`src/rtl/fifo_pkg.sv`:
```
// Shared helpers for multi-lane FIFOs: lane counting, the all-ones "no element"
// filler and a counter-width helper that stays legal for a depth of 1.
package fifo_pkg;

  localparam int MAX_LANES  = 4;
  localparam int MAX_ELEM_W = 1024;

  function automatic logic [MAX_ELEM_W-1:0] elem_none(input int width);
    logic [MAX_ELEM_W-1:0] v;
    v = '0;
    for (int b = 0; b < MAX_ELEM_W; b++) v[b] = (b < width);
    return v;
  endfunction

  function automatic int popcount(input logic [MAX_LANES-1:0] v, input int n);
    int c;
    c = 0;
    for (int i = 0; i < MAX_LANES; i++) if (i < n && v[i]) c++;
    return c;
  endfunction

  function automatic int lead_ones(input logic [MAX_LANES-1:0] v, input int n);
    int  c;
    bit  run;
    c   = 0;
    run = 1'b1;
    for (int i = 0; i < MAX_LANES; i++) begin
      if (run && i < n && v[i]) c++;
      else run = 1'b0;
    end
    return c;
  endfunction

  function automatic int clog2_safe(input int n);
    return (n <= 1) ? 1 : $clog2(n);
  endfunction

endpackage

```
`src/rtl/fifo_lane_compact.sv`:
```
// Ranks valid write lanes and accepts those whose rank fits in the registered
// free count, so accepted lanes always land contiguously from the tail.
module fifo_lane_compact
  import fifo_pkg::*;
#(
  parameter int W_PORTS   = 2,
  parameter int CNT_WIDTH = 5
) (
  input  logic [W_PORTS-1:0]       w_val,
  input  logic [CNT_WIDTH-1:0]     free,
  output logic [W_PORTS-1:0][1:0]  rank,
  output logic [W_PORTS-1:0]       w_rdy,
  output logic [W_PORTS-1:0]       accept,
  output logic [2:0]               nw
);

  always_comb begin
    int cnt;
    cnt    = 0;
    rank   = '0;
    w_rdy  = '0;
    accept = '0;
    for (int i = 0; i < W_PORTS; i++) begin
      rank[i]   = 2'(cnt);
      w_rdy[i]  = (cnt < int'(free));
      accept[i] = w_val[i] & w_rdy[i];
      cnt       = cnt + int'(w_val[i]);
    end
    nw = 3'(popcount(MAX_LANES'(accept), W_PORTS));
  end

endmodule

```
`src/rtl/fifo_mw_mr.sv`:
```
// Multi-write, multi-read first-word-fall-through FIFO with compacted write
// lanes, thermometer pops and an optional same-cycle empty bypass.
module fifo_mw_mr
  import fifo_pkg::*;
#(
  parameter int FIFO_WIDTH = 64,
  parameter int FIFO_DEPTH = 16,
  parameter int W_PORTS    = 2,
  parameter int R_PORTS    = 2,
  parameter int BYPASS     = 1,
  parameter int CNT_WIDTH  = clog2_safe(FIFO_DEPTH) + 1
) (
  input  logic                          clk,
  input  logic                          rst,
  input  logic [W_PORTS-1:0]            w_val,
  input  logic [W_PORTS*FIFO_WIDTH-1:0] w_data,
  output logic [W_PORTS-1:0]            w_rdy,
  input  logic [R_PORTS-1:0]            r_val,
  output logic [R_PORTS*FIFO_WIDTH-1:0] r_data,
  output logic [R_PORTS-1:0]            r_avail,
  output logic [CNT_WIDTH-1:0]          size,
  output logic [CNT_WIDTH-1:0]          free,
  output logic                          full,
  output logic                          empty
);

  localparam int AW = clog2_safe(FIFO_DEPTH);
  localparam logic [FIFO_WIDTH-1:0] NONE = FIFO_WIDTH'(elem_none(FIFO_WIDTH));

  logic [FIFO_WIDTH-1:0]     mem [FIFO_DEPTH];
  logic [AW-1:0]             head, tail;
  logic [CNT_WIDTH-1:0]      used, used_next;
  logic [W_PORTS-1:0][1:0]   rank;
  logic [W_PORTS-1:0]        accept;
  logic [2:0]                nw, nr;
  logic                      r_val_therm;

  fifo_lane_compact #(
    .W_PORTS   (W_PORTS),
    .CNT_WIDTH (CNT_WIDTH)
  ) u_compact (
    .w_val  (w_val),
    .free   (free),
    .rank   (rank),
    .w_rdy  (w_rdy),
    .accept (accept),
    .nw     (nw)
  );

  // Lanes past the stored entries are served from this cycle's accepted writes.
  always_comb begin
    r_data  = '0;
    r_avail = '0;
    for (int j = 0; j < R_PORTS; j++) begin
      r_data[j*FIFO_WIDTH +: FIFO_WIDTH] = NONE;
      if (j < int'(used)) begin
        r_avail[j] = 1'b1;
        r_data[j*FIFO_WIDTH +: FIFO_WIDTH] = mem[head + AW'(j)];
      end else if (BYPASS != 0 && j < int'(used) + int'(nw)) begin
        r_avail[j] = 1'b1;
        for (int i = 0; i < W_PORTS; i++) begin
          if (accept[i] && int'(rank[i]) == j - int'(used))
            r_data[j*FIFO_WIDTH +: FIFO_WIDTH] = w_data[i*FIFO_WIDTH +: FIFO_WIDTH];
        end
      end
    end
    nr = 3'(lead_ones(MAX_LANES'(r_val & r_avail), R_PORTS));
  end

  assign used_next   = used + CNT_WIDTH'(nw) - CNT_WIDTH'(nr);
  assign size        = used;
  assign r_val_therm = ((r_val & (r_val + R_PORTS'(1))) == '0);

  always_ff @(posedge clk) begin
    for (int i = 0; i < W_PORTS; i++) begin
      if (accept[i]) mem[tail + AW'(rank[i])] <= w_data[i*FIFO_WIDTH +: FIFO_WIDTH];
    end
  end

  always_ff @(posedge clk) begin
    if (rst) begin
      head  <= '0;
      tail  <= '0;
      used  <= '0;
      free  <= CNT_WIDTH'(FIFO_DEPTH);
      full  <= 1'b0;
      empty <= 1'b1;
    end else begin
      head  <= head + AW'(nr);
      tail  <= tail + AW'(nw);
      used  <= used_next;
      free  <= CNT_WIDTH'(FIFO_DEPTH) - used_next;
      full  <= (used_next == CNT_WIDTH'(FIFO_DEPTH));
      empty <= (used_next == '0);
    end
  end

  // A gapped r_val only pops its leading run; flag it without stopping simulation.
  always_ff @(posedge clk) begin
    assert (rst || r_val_therm)
      else $warning("r_val not thermometer-coded: %b", r_val);
  end

endmodule

```
`config.mk`:
```
export PLATFORM = asap7
export DESIGN_NAME = fifo_mw_mr
export DESIGN_NICKNAME = d
export VERILOG_FILES = /design/src/rtl/fifo_pkg.sv /design/src/rtl/fifo_lane_compact.sv /design/src/rtl/fifo_mw_mr.sv
export SDC_FILE = /design/constraint.sdc
export NUM_CORES = 2
export LEC_CHECK = 0
export ABC_AREA = 0
export BUFFER_PORTS_ARGS = -buffer_cell BUFx2_ASAP7_75t_R
export CAP_MARGIN = 15
export CORE_ASPECT_RATIO = 1.75
export CORE_UTILIZATION = 30
export CORNER = TC
export CTS_CLUSTER_DIAMETER = 10
export CTS_CLUSTER_SIZE = 12
export DETAILED_ROUTE_END_ITERATION = 12
export GPL_TIMING_DRIVEN = 1
export PLACE_DENSITY_LB_ADDON = 0.08
export SLEW_MARGIN = 20
export SYNTH_ARGS = -nofsm -noshare
export SYNTH_HDL_FRONTEND = slang
export SYNTH_HIERARCHICAL = 1
export SYNTH_MINIMUM_KEEP_SIZE = 0
export SYNTH_SLANG_ARGS = --single-unit
```
`constraint.sdc`:
```
# times in ps, capacitances in fF
create_clock -name clk -period 1286 [get_ports clk]
set_clock_uncertainty 20 [all_clocks]
set_input_delay 192.9 -clock clk [delete_from_list [all_inputs] [get_ports clk]]
set_output_delay 192.9 -clock clk [all_outputs]
set_load 1 [all_outputs]
```
`asap7_excerpts/config.mk`:
```
# Some lines of asap7/config.mk
# A value set with ?= is a default, which the design's own settings replace.
export DONT_USE_CELLS          = *x1p*_ASAP7* *xp*_ASAP7*
export DONT_USE_CELLS          += SDF* ICG*
export IO_PLACER_H             ?= M4
export IO_PLACER_V             ?= M5
export MIN_ROUTING_LAYER       ?= M2
export MIN_CLK_ROUTING_LAYER   ?= M4
export MAX_ROUTING_LAYER       ?= M7
```
`asap7_excerpts/tech.lef`:
```
# Some lines of asap7/lef/asap7_tech_1x_201209.lef
LAYER M2
  TYPE ROUTING ;
  DIRECTION HORIZONTAL ;
  WIDTH 0.018 ;
  PITCH 0.045 0.036 ;
END M2
LAYER M3
  TYPE ROUTING ;
  DIRECTION VERTICAL ;
  PITCH 0.036 ;
  WIDTH 0.018 ;
END M3
LAYER M4
  TYPE ROUTING ;
  DIRECTION HORIZONTAL ;
  PITCH 0.048 ;
  WIDTH 0.024 ;
END M4
LAYER M5
  TYPE ROUTING ;
  DIRECTION VERTICAL ;
  PITCH 0.048 ;
  WIDTH 0.024 ;
END M5
LAYER M6
  TYPE ROUTING ;
  DIRECTION HORIZONTAL ;
  PITCH 0.064 ;
  WIDTH 0.032 ;
END M6
LAYER M7
  TYPE ROUTING ;
  DIRECTION VERTICAL ;
  PITCH 0.064 ;
  WIDTH 0.032 ;
  TYPE ROUTING ;
  DIRECTION VERTICAL ;
END M7
# Some lines of asap7/lef/asap7sc7p5t_28_R_1x_220121a.lef
SITE asap7sc7p5t
  CLASS CORE ;
  SIZE 0.054 BY 0.270 ;
END asap7sc7p5t
```
`asap7_excerpts/setRC.tcl`:
```
# Some lines of asap7/setRC.tcl
# kohm/um and fF/um, for estimates until the routed wires are extracted.
set_layer_rc -layer M2 -resistance 4.62311E-02 -capacitance 1.84542E-01
set_layer_rc -layer M3 -resistance 3.63251E-02 -capacitance 1.53955E-01
set_layer_rc -layer M4 -resistance 2.03083E-02 -capacitance 1.89434E-01
set_layer_rc -layer M5 -resistance 1.93005E-02 -capacitance 1.71593E-01
set_layer_rc -layer M6 -resistance 1.18619E-02 -capacitance 1.76146E-01
set_layer_rc -layer M7 -resistance 1.25311E-02 -capacitance 1.47030E-01
set_wire_rc -signal -resistance 3.23151E-02 -capacitance 1.73323E-01
set_wire_rc -clock -resistance 5.13971E-02 -capacitance 1.44549E-01
```
`asap7_excerpts/cells.lib`:
```
/* Parts of the Liberty data used for synthesis and timing (excerpt, values as in the source).
   Cells: for some kinds of gate, the type with the most instances after synthesis. Some cells of
   the worst setup path after layout are included. Some of that path's arcs have their delay table,
   with only the index points near the path's slews and loads. Of an arc's conditions, only those
   that set its delay on the path are kept. Units and nominal conditions, the same in each file, are
   given once. Other cells, attributes and tables are omitted. */
/* asap7/lib/NLDM/asap7sc7p5t_AO_RVT_TT_nldm_211120.lib.gz */
library (asap7sc7p5t_AO_RVT_TT_nldm_211120) {
  delay_model : table_lookup;
  capacitive_load_unit (1,ff);
  leakage_power_unit : "1pW";
  time_unit : "1ps";
  voltage_unit : "1V";
  input_threshold_pct_fall : 50;
  input_threshold_pct_rise : 50;
  nom_temperature : 25;
  nom_voltage : 0.7;
  output_threshold_pct_fall : 50;
  output_threshold_pct_rise : 50;
  slew_lower_threshold_pct_fall : 10;
  slew_lower_threshold_pct_rise : 10;
  slew_upper_threshold_pct_fall : 90;
  slew_upper_threshold_pct_rise : 90;
  operating_conditions (PVT_0P7V_25C) {
    process : 1;
    temperature : 25;
    voltage : 0.7;
  }
  lu_table_template (delay_template_7x7_x1) {
    variable_1 : input_net_transition;
    variable_2 : total_output_net_capacitance;
  }
  cell (AOI22x1_ASAP7_75t_R) {
    area : 0.1458;
    pin (Y) {
      direction : output;
      function : "(!A1 * !B1) + (!A1 * !B2) + (!A2 * !B1) + (!A2 * !B2)";
      timing () {
        related_pin : "B1";
        timing_sense : negative_unate;
        timing_type : combinational;
        when : "(!A1 * A2 * B2)";
        cell_rise (delay_template_7x7_x1) {
          index_1 ("10, 20, 40, 80");
          index_2 ("1.44, 2.88, 5.76");
          values ( \
            "16.807, 22.4304, 33.6163", \
            "19.5234, 25.144, 36.3666", \
            "24.1448, 30.409, 41.6455", \
            "30.847, 38.2892, 51.5829" \
          );
        }
      }
    }
    pin (A1) {
      direction : input;
      capacitance : 1.07125;
    }
    pin (A2) {
      direction : input;
      capacitance : 1.20547;
    }
    pin (B1) {
      direction : input;
      capacitance : 0.977455;
    }
    pin (B2) {
      direction : input;
      capacitance : 1.12135;
    }
  }
}
/* asap7/lib/NLDM/asap7sc7p5t_INVBUF_RVT_TT_nldm_220122.lib.gz */
library (asap7sc7p5t_INVBUF_RVT_TT_nldm_211120) {
  lu_table_template (delay_template_7x7_x1) {
    variable_1 : input_net_transition;
    variable_2 : total_output_net_capacitance;
  }
  cell (BUFx6f_ASAP7_75t_R) {
    area : 0.1458;
    pin (Y) {
      direction : output;
      function : "A";
      timing () {
        related_pin : "A";
        timing_sense : positive_unate;
        timing_type : combinational;
        cell_fall (delay_template_7x7_x1) {
          index_1 ("160, 320");
          index_2 ("23.04, 46.08");
          values ( \
            "61.3466, 74.2953", \
            "78.3292, 91.6669" \
          );
        }
      }
    }
    pin (A) {
      direction : input;
      capacitance : 1.20287;
    }
  }
  cell (INVx1_ASAP7_75t_R) {
    area : 0.04374;
    leakage_power () {
      value : 51.1588;
    }
    pin (Y) {
      direction : output;
      function : "!A";
    }
    pin (A) {
      direction : input;
      capacitance : 0.619928;
    }
  }
}
/* asap7/lib/NLDM/asap7sc7p5t_OA_RVT_TT_nldm_211120.lib.gz */
library (asap7sc7p5t_OA_RVT_TT_nldm_211120) {
  lu_table_template (delay_template_7x7_x1) {
    variable_1 : input_net_transition;
    variable_2 : total_output_net_capacitance;
  }
  cell (OA21x2_ASAP7_75t_R) {
    area : 0.10206;
    leakage_power () {
      value : 177.822;
    }
    pin (Y) {
      direction : output;
      function : "(A1 * B) + (A2 * B)";
    }
    pin (A1) {
      direction : input;
      capacitance : 0.554684;
    }
    pin (A2) {
      direction : input;
      capacitance : 0.584891;
    }
    pin (B) {
      direction : input;
      capacitance : 0.572654;
    }
  }
  cell (OA222x2_ASAP7_75t_R) {
    area : 0.17496;
    pin (Y) {
      direction : output;
      function : "(A1 * B1 * C1) + (A1 * B1 * C2) + (A1 * B2 * C1) + (A1 * B2 * C2) + (A2 * B1 * C1) + (A2 * B1 * C2) + (A2 * B2 * C1) + (A2 * B2 * C2)";
      timing () {
        related_pin : "B1";
        timing_sense : positive_unate;
        timing_type : combinational;
        when : "(A1 * A2 * !B2 * !C1 * C2)";
        cell_fall (delay_template_7x7_x1) {
          index_1 ("80, 160, 320");
          index_2 ("1.44, 2.88");
          values ( \
            "51.804, 55.8992", \
            "66.639, 71.1038", \
            "86.574, 91.6838" \
          );
        }
      }
    }
    pin (A1) {
      direction : input;
      capacitance : 0.589071;
    }
    pin (A2) {
      direction : input;
      capacitance : 0.54543;
    }
    pin (B1) {
      direction : input;
      capacitance : 0.544597;
    }
    pin (B2) {
      direction : input;
      capacitance : 0.498912;
    }
    pin (C1) {
      direction : input;
      capacitance : 0.548482;
    }
    pin (C2) {
      direction : input;
      capacitance : 0.515187;
    }
  }
}
/* asap7/lib/NLDM/asap7sc7p5t_SEQ_RVT_TT_nldm_220123.lib */
library (asap7sc7p5t_SEQ_RVT_TT_nldm_220123) {
  lu_table_template (delay_template_7x7) {
    variable_1 : input_net_transition;
    variable_2 : total_output_net_capacitance;
  }
  cell (DFFHQNx3_ASAP7_75t_R) {
    area : 0.32076;
    pin (QN) {
      direction : output;
      function : "IQN";
      timing () {
        related_pin : "CLK";
        timing_sense : non_unate;
        timing_type : rising_edge;
        cell_rise (delay_template_7x7) {
          index_1 ("10, 20");
          index_2 ("46.08, 92.16");
          values ( \
            "136.909, 198.635", \
            "140.142, 201.869" \
          );
        }
      }
    }
    pin (CLK) {
      direction : input;
      capacitance : 0.475262;
    }
    pin (D) {
      direction : input;
      capacitance : 0.55868;
    }
    ff (IQN,IQNN) {
      clocked_on : "CLK";
      next_state : "!D";
    }
  }
}
/* asap7/lib/NLDM/asap7sc7p5t_SIMPLE_RVT_TT_nldm_211120.lib.gz */
library (asap7sc7p5t_SIMPLE_RVT_TT_nldm_211120) {
  lu_table_template (delay_template_7x7_x1) {
    variable_1 : input_net_transition;
    variable_2 : total_output_net_capacitance;
  }
  cell (AND2x2_ASAP7_75t_R) {
    area : 0.08748;
    pin (Y) {
      direction : output;
      function : "(A * B)";
      timing () {
        related_pin : "B";
        timing_sense : positive_unate;
        timing_type : combinational;
        cell_fall (delay_template_7x7_x1) {
          index_1 ("160, 320");
          index_2 ("23.04, 46.08, 92.16");
          values ( \
            "91.5942, 129.17, 203.843", \
            "111.274, 148.692, 223.792" \
          );
        }
      }
    }
    pin (A) {
      direction : input;
      capacitance : 0.483326;
    }
    pin (B) {
      direction : input;
      capacitance : 0.526322;
    }
  }
  cell (NAND2x1_ASAP7_75t_R) {
    area : 0.08748;
    leakage_power () {
      value : 91.2355;
    }
    pin (Y) {
      direction : output;
      function : "(!A) + (!B)";
    }
    pin (A) {
      direction : input;
      capacitance : 0.990183;
    }
    pin (B) {
      direction : input;
      capacitance : 0.990331;
    }
  }
  cell (NOR2x2_ASAP7_75t_R) {
    area : 0.1458;
    pin (Y) {
      direction : output;
      function : "(!A * !B)";
      timing () {
        related_pin : "A";
        timing_sense : negative_unate;
        timing_type : combinational;
        cell_fall (delay_template_7x7_x1) {
          index_1 ("160, 320");
          index_2 ("11.52, 23.04, 46.08");
          values ( \
            "69.0059, 96.1744, 137.75", \
            "93.7369, 130.099, 186.405" \
          );
        }
      }
    }
    pin (A) {
      direction : input;
      capacitance : 1.93079;
    }
    pin (B) {
      direction : input;
      capacitance : 2.05083;
    }
  }
  cell (OR3x1_ASAP7_75t_R) {
    area : 0.08748;
    pin (Y) {
      direction : output;
      function : "(A) + (B) + (C)";
      timing () {
        related_pin : "B";
        timing_sense : positive_unate;
        timing_type : combinational;
        cell_fall (delay_template_7x7_x1) {
          index_1 ("10, 20");
          index_2 ("1.44, 2.88");
          values ( \
            "32.1562, 38.094", \
            "34.5532, 40.4876" \
          );
        }
      }
    }
    pin (A) {
      direction : input;
      capacitance : 0.591509;
    }
    pin (B) {
      direction : input;
      capacitance : 0.553062;
    }
    pin (C) {
      direction : input;
      capacitance : 0.553348;
    }
  }
}
```
# The excerpt's cells in the synthesized netlist
[synth_cell_usage]
columns = ["lib_cell", "n", "area_um2"]
rows = [
  ["OA21x2", 1242, 126.759],
  ["INVx1", 1087, 47.545],
  ["NAND2x1", 1072, 93.779],
  ["OR3x1", 342, 29.918],
  ["AND2x2", 177, 15.484],
  ["OA222x2", 53, 9.273],
  ["AOI22x1", 26, 3.791],
  ["BUFx6f", 15, 2.187],
  ["NOR2x2", 1, 0.146],
  ["types not in the excerpt (41)", 5488, 786.183],
  ["total", 9503, 1115.064],
]

# Cell delays on the worst setup path of the routed design
# Loads are pin plus wire capacitance. Wire resistance can move a delay away from a plain table lookup.
[layout_launch]
kind = "reg-to-output"
launch_clock_arrival_ps = 112.4
[layout_arcs]
columns = ["lib_cell", "pins", "edge_in_out", "input_wire_delay_ps", "in_slew_ps", "load_cap_fF", "cell_delay_ps", "out_arrival_ps"]
rows = [
  ["DFFHQNx3", "CLK -> QN", "rise -> rise", 0.0, 14.2, 53.64, 130.4, 242.8],
  ["NOR2x2", "A -> Y", "rise -> fall", 5.0, 194.5, 31.88, 112.4, 360.3],
  ["AND2x2", "B -> Y", "fall -> fall", 8.4, 166.5, 38.30, 105.8, 474.5],
  ["BUFx6f", "A -> Y", "fall -> fall", 17.2, 160.5, 38.56, 54.2, 545.9],
  ["BUFx24", "A -> Y", "fall -> fall", 41.7, 143.3, 47.70, 62.3, 649.8],
  ["OA222x2", "B1 -> Y", "fall -> fall", 45.1, 144.4, 0.62, 61.2, 756.1],
  ["OR3x1", "B -> Y", "fall -> fall", 0.0, 17.3, 2.66, 38.6, 794.8],
  ["AOI22x1", "B1 -> Y", "fall -> rise", 0.7, 27.6, 4.20, 31.7, 827.2],
  ["BUFx2", "A -> Y", "rise -> rise", 2.0, 68.0, 1.33, 32.5, 861.7],
]
[layout_capture]
t_arrival_ps = 861.8
t_required_ps = 1073.1
path_slack_ps = 211.3

==> impl_metrics.env <==
export IMPL_cts_setup_buffers=0
export IMPL_die_area_mm2=0.00397
export IMPL_worstHoldStart="mem[13][53]"
export IMPL_synth_xor_area_share_pct=0.375
export IMPL_p_int_mw=4.82
export IMPL_antenna_cells=0
export IMPL_num_rows=298
export IMPL_pin_count=278
export IMPL_design_area_mm2=0.00113
export IMPL_holdPathStages=3
export IMPL_clock_root_buffer="BUFx16f"
export IMPL_tightest_slew_ps=273
export IMPL_min_period_ps=1075
export IMPL_max_slew_margin_pct=14.7
export IMPL_ys_seq_area_share_pct=27.3
export IMPL_drive_gt1_share_pct=39.4
export IMPL_first_pass_iters=7
export IMPL_route_detailed_drc=0
export IMPL_grt_pass1_vias=81100
export IMPL_cts_repair_resized=0
export IMPL_r2r_start="free[0]"
export IMPL_io_buffers=277
export IMPL_drt_vias_per_instance=10.2
export IMPL_synth_compound_area_share_pct=40.3
export IMPL_die_h_um=82.7
export IMPL_postCtsHoldBufs=0
export IMPL_vias=98200
export IMPL_worst_path_max_fanout=41
export IMPL_fin_nets=8984
export IMPL_hold_class="reg -> reg"
export IMPL_grt_pass1_wl_um=66400
export IMPL_hpwlAfterDp_um=28300
export IMPL_powerDensity_mw_per_mm2=6710
export IMPL_ant_nets=0
export IMPL_reg2regPathDepth=12
export IMPL_grt_ovfl_total=0
export IMPL_slowest_delay_ps=130
export IMPL_rrSetupSlack_ps=541
export IMPL_initial_core_util_pct=30.1
export IMPL_setup_viol=0
export IMPL_die_w_um=48.1
export IMPL_required_ps=1073
export IMPL_place_area_mm2=0.00107
export IMPL_synth_comb_area_leader="compound AO/OA/AOI/OAI gates"
export IMPL_placed_cells=9459
export IMPL_crit_chain="NOR2x2 -> AND2x2 -> BUFx6f -> BUFx24 -> OA222x2 -> OR3x1 -> AOI22x1 -> BUFx2"
export IMPL_synthCells=9503
export IMPL_final_core_util_pct=30.5
export IMPL_worst_setup_path_start_kind="flip-flop"
export IMPL_cts_num_sinks=1043
export IMPL_hold_viol=0
export IMPL_power_leakage_nw=987
export IMPL_status="complete, no violations"
export IMPL_p_sw_mw=2.78
export IMPL_r2r_end="mem[7][35]"
export IMPL_cts_buffer_depth=3
export IMPL_clkPwrFrac_pct=16.1
export IMPL_drtIter0Drc=3290
export IMPL_synth_seq_cells=1043
export IMPL_crit_type="reg -> out"
export IMPL_synthArstFlopShare_pct=0
export IMPL_routedWlPerCell_um=5.32
export IMPL_end_kind="output port"
export IMPL_drt_wl_total_um=51100
export IMPL_slowest_stage="DFFHQNx3"
export IMPL_min_period_over_period_pct=83.6
export IMPL_min_to="mem[13][53]"
export IMPL_grt_max_degree=152
export IMPL_comb_power_share_pct=52.8
export IMPL_path_clk_slew_ps=14
export IMPL_core_area_mm2=0.00370
export IMPL_ys_warn_count=33
export IMPL_synth_top_flop_cell="DFFHQNx1"
export IMPL_swShare_pct=36.6
export IMPL_synth_distinct_cells=50
export IMPL_cts_tree="done"
export IMPL_clk_latency_ps=113
export IMPL_seqPwrFrac_pct=31.2
export IMPL_crit_arrival_ps=862
export IMPL_peakVddDrop_uv=2220
export IMPL_synthSimpleGateAreaFrac_pct=18.2
export IMPL_area_delta_synth_final_pct=1.42
export IMPL_tns_ps=0
export IMPL_timing_fmax_mhz=930
export IMPL_cap_violations=0
export IMPL_numCtsBuffers=98
export IMPL_synth_adder_area_share_pct=0.140
export IMPL_cts_htree_levels=3
export IMPL_grt_usage_pct=14.6
export IMPL_totalPowerFinal_mw=7.59
export IMPL_syn_area_mm2=0.00112
export IMPL_syn_area_per_cell_um2=0.117
export IMPL_gp_congestion=0.571
export IMPL_final_cells=9614
export IMPL_rsz0062_at_grt="no"
export IMPL_finalMaxSlewViolations=0
[state kept, by name, summed over array words and instances (netlist names)]
signal and cells:
empty 1, free 5, full 1, head 4, mem 1024, size 4
tail 4
[metal layers]
layer,vias to the layer above,wire (um),track usage (%)
M7,-,4,0.00959
M6,3,1,0
M5,5,1360,2.57
M4,734,5180,3.85
M3,7651,26400,32.5
M2,57600,18200,31.5
M1,32200,-,-
[metrics by stage]
stage,hold WS [ps],worst slack [ps]
floorplan,64.7,606
global route,69.0,187
CTS,47.2,208
finish,66.8,211
global placement,65.9,352
detailed placement,66.0,369
[cell type report]
class,instances,area (um2)
fill,17300,2570
multi-input combinational,6134,658
sequential,1043,304
timing repair buffer,471,52.6
inverter,1091,48.1
clock buffer,120,45.2
tap,746,21.8
clock inverter,5,0.860
tie,4,0.175
[kinds of logic after synthesis]
kind of cell / count (synthesis)
AOI/OAI and AO/OA: 3810
DFF: 1043
buffers and inverters: 2325
adders and majority gates: 8
and+or+nand+nor: 2290
other: 1
xor gates and xnor gates: 26
[worst max path at each step]
stage	from	end	cells after the start	slack, ps
floorplan	w_val[1]	free[3]	15	606
detailed placement	head[0]	r_data[111]	8	369
global route	head[0]	r_data[111]	8	187
global placement	head[1]	r_data[117]	8	352
CTS	head[0]	r_data[111]	8	208
finish	head[0]	r_data[111]	8	211
[worst max-delay path, delay by kind of cell (launching register included)]
family / cells / cell delay (ps)
and+or+nand+nor: 3 / 257
buffers and inverters: 3 / 149
DFF: 1 / 130
AOI/OAI and AO/OA: 2 / 93
[Yosys cell counts (4+ instances only)]
master	n	area share [%]
OAI21x1	60	0.63
AND2x2	177	1.4
AO221x1	607	7.9
AO222x2	12	0.19
AO32x1	99	1.0
OA222x2	53	0.83
BUFx4f	30	0.31
OR2x2	22	0.17
AO22x1	18	0.21
BUFx12f	56	1.3
OA22x2	223	2.9
OR3x1	342	2.7
AOI211x1	4	0.063
INVx1	1087	4.3
DFFHQNx1	1043	27
AOI21x1	32	0.33
BUFx2	982	6.4
XOR2x2	8	0.12
AOI22x1	26	0.34
BUFx6f	15	0.20
OAI22x1	46	0.60
AND3x1	100	0.78
NOR2x1	549	4.3
OA211x2	1105	12
XNOR2x2	17	0.24
OA21x2	1242	11
FAx1	7	0.13
AND5x2	8	0.21
OA33x2	4	0.052
AO21x1	276	2.2
NAND2x1	1072	8.4
BUFx3	151	1.2
[power by group through the flow]
stage                     logic (mW)  clock network [mW]  registers, mW
after floorplan                 3.30                   0           2.29
after CTS                       3.96                1.23           2.36
after global placement          3.92                   0           2.39
final                           4.01                1.22           2.37
after detailed placement        3.94                   0           2.39
after global routing            4.16                1.26           2.40
[cell usage in the layout (no fill, tap or decap), types with 5 or more instances in the layout]
| master | count |
|---|---|
| AND2x2 | 177 |
| AND3x1 | 100 |
| AND5x2 | 8 |
| AO21x1 | 273 |
| AO221x1 | 607 |
| AO222x2 | 12 |
| AO22x1 | 18 |
| AO32x1 | 99 |
| AOI21x1 | 32 |
| AOI22x1 | 26 |
| BUFx10 | 20 |
| BUFx2 | 296 |
| BUFx24 | 125 |
| BUFx3 | 90 |
| BUFx6f | 54 |
| DFFHQNx1 | 1038 |
| DFFHQNx3 | 5 |
| FAx1 | 7 |
| INVx1 | 1085 |
| NAND2x1 | 1072 |
| NOR2x1 | 549 |
| OA211x2 | 1105 |
| OA21x2 | 1242 |
| OA222x2 | 53 |
| OA22x2 | 223 |
| OAI21x1 | 60 |
| OAI22x1 | 46 |
| OR2x2 | 22 |
| OR3x1 | 342 |
| XNOR2x2 | 17 |
| XOR2x2 | 8 |
No activity file was read; power rests on OpenSTA's default activity.
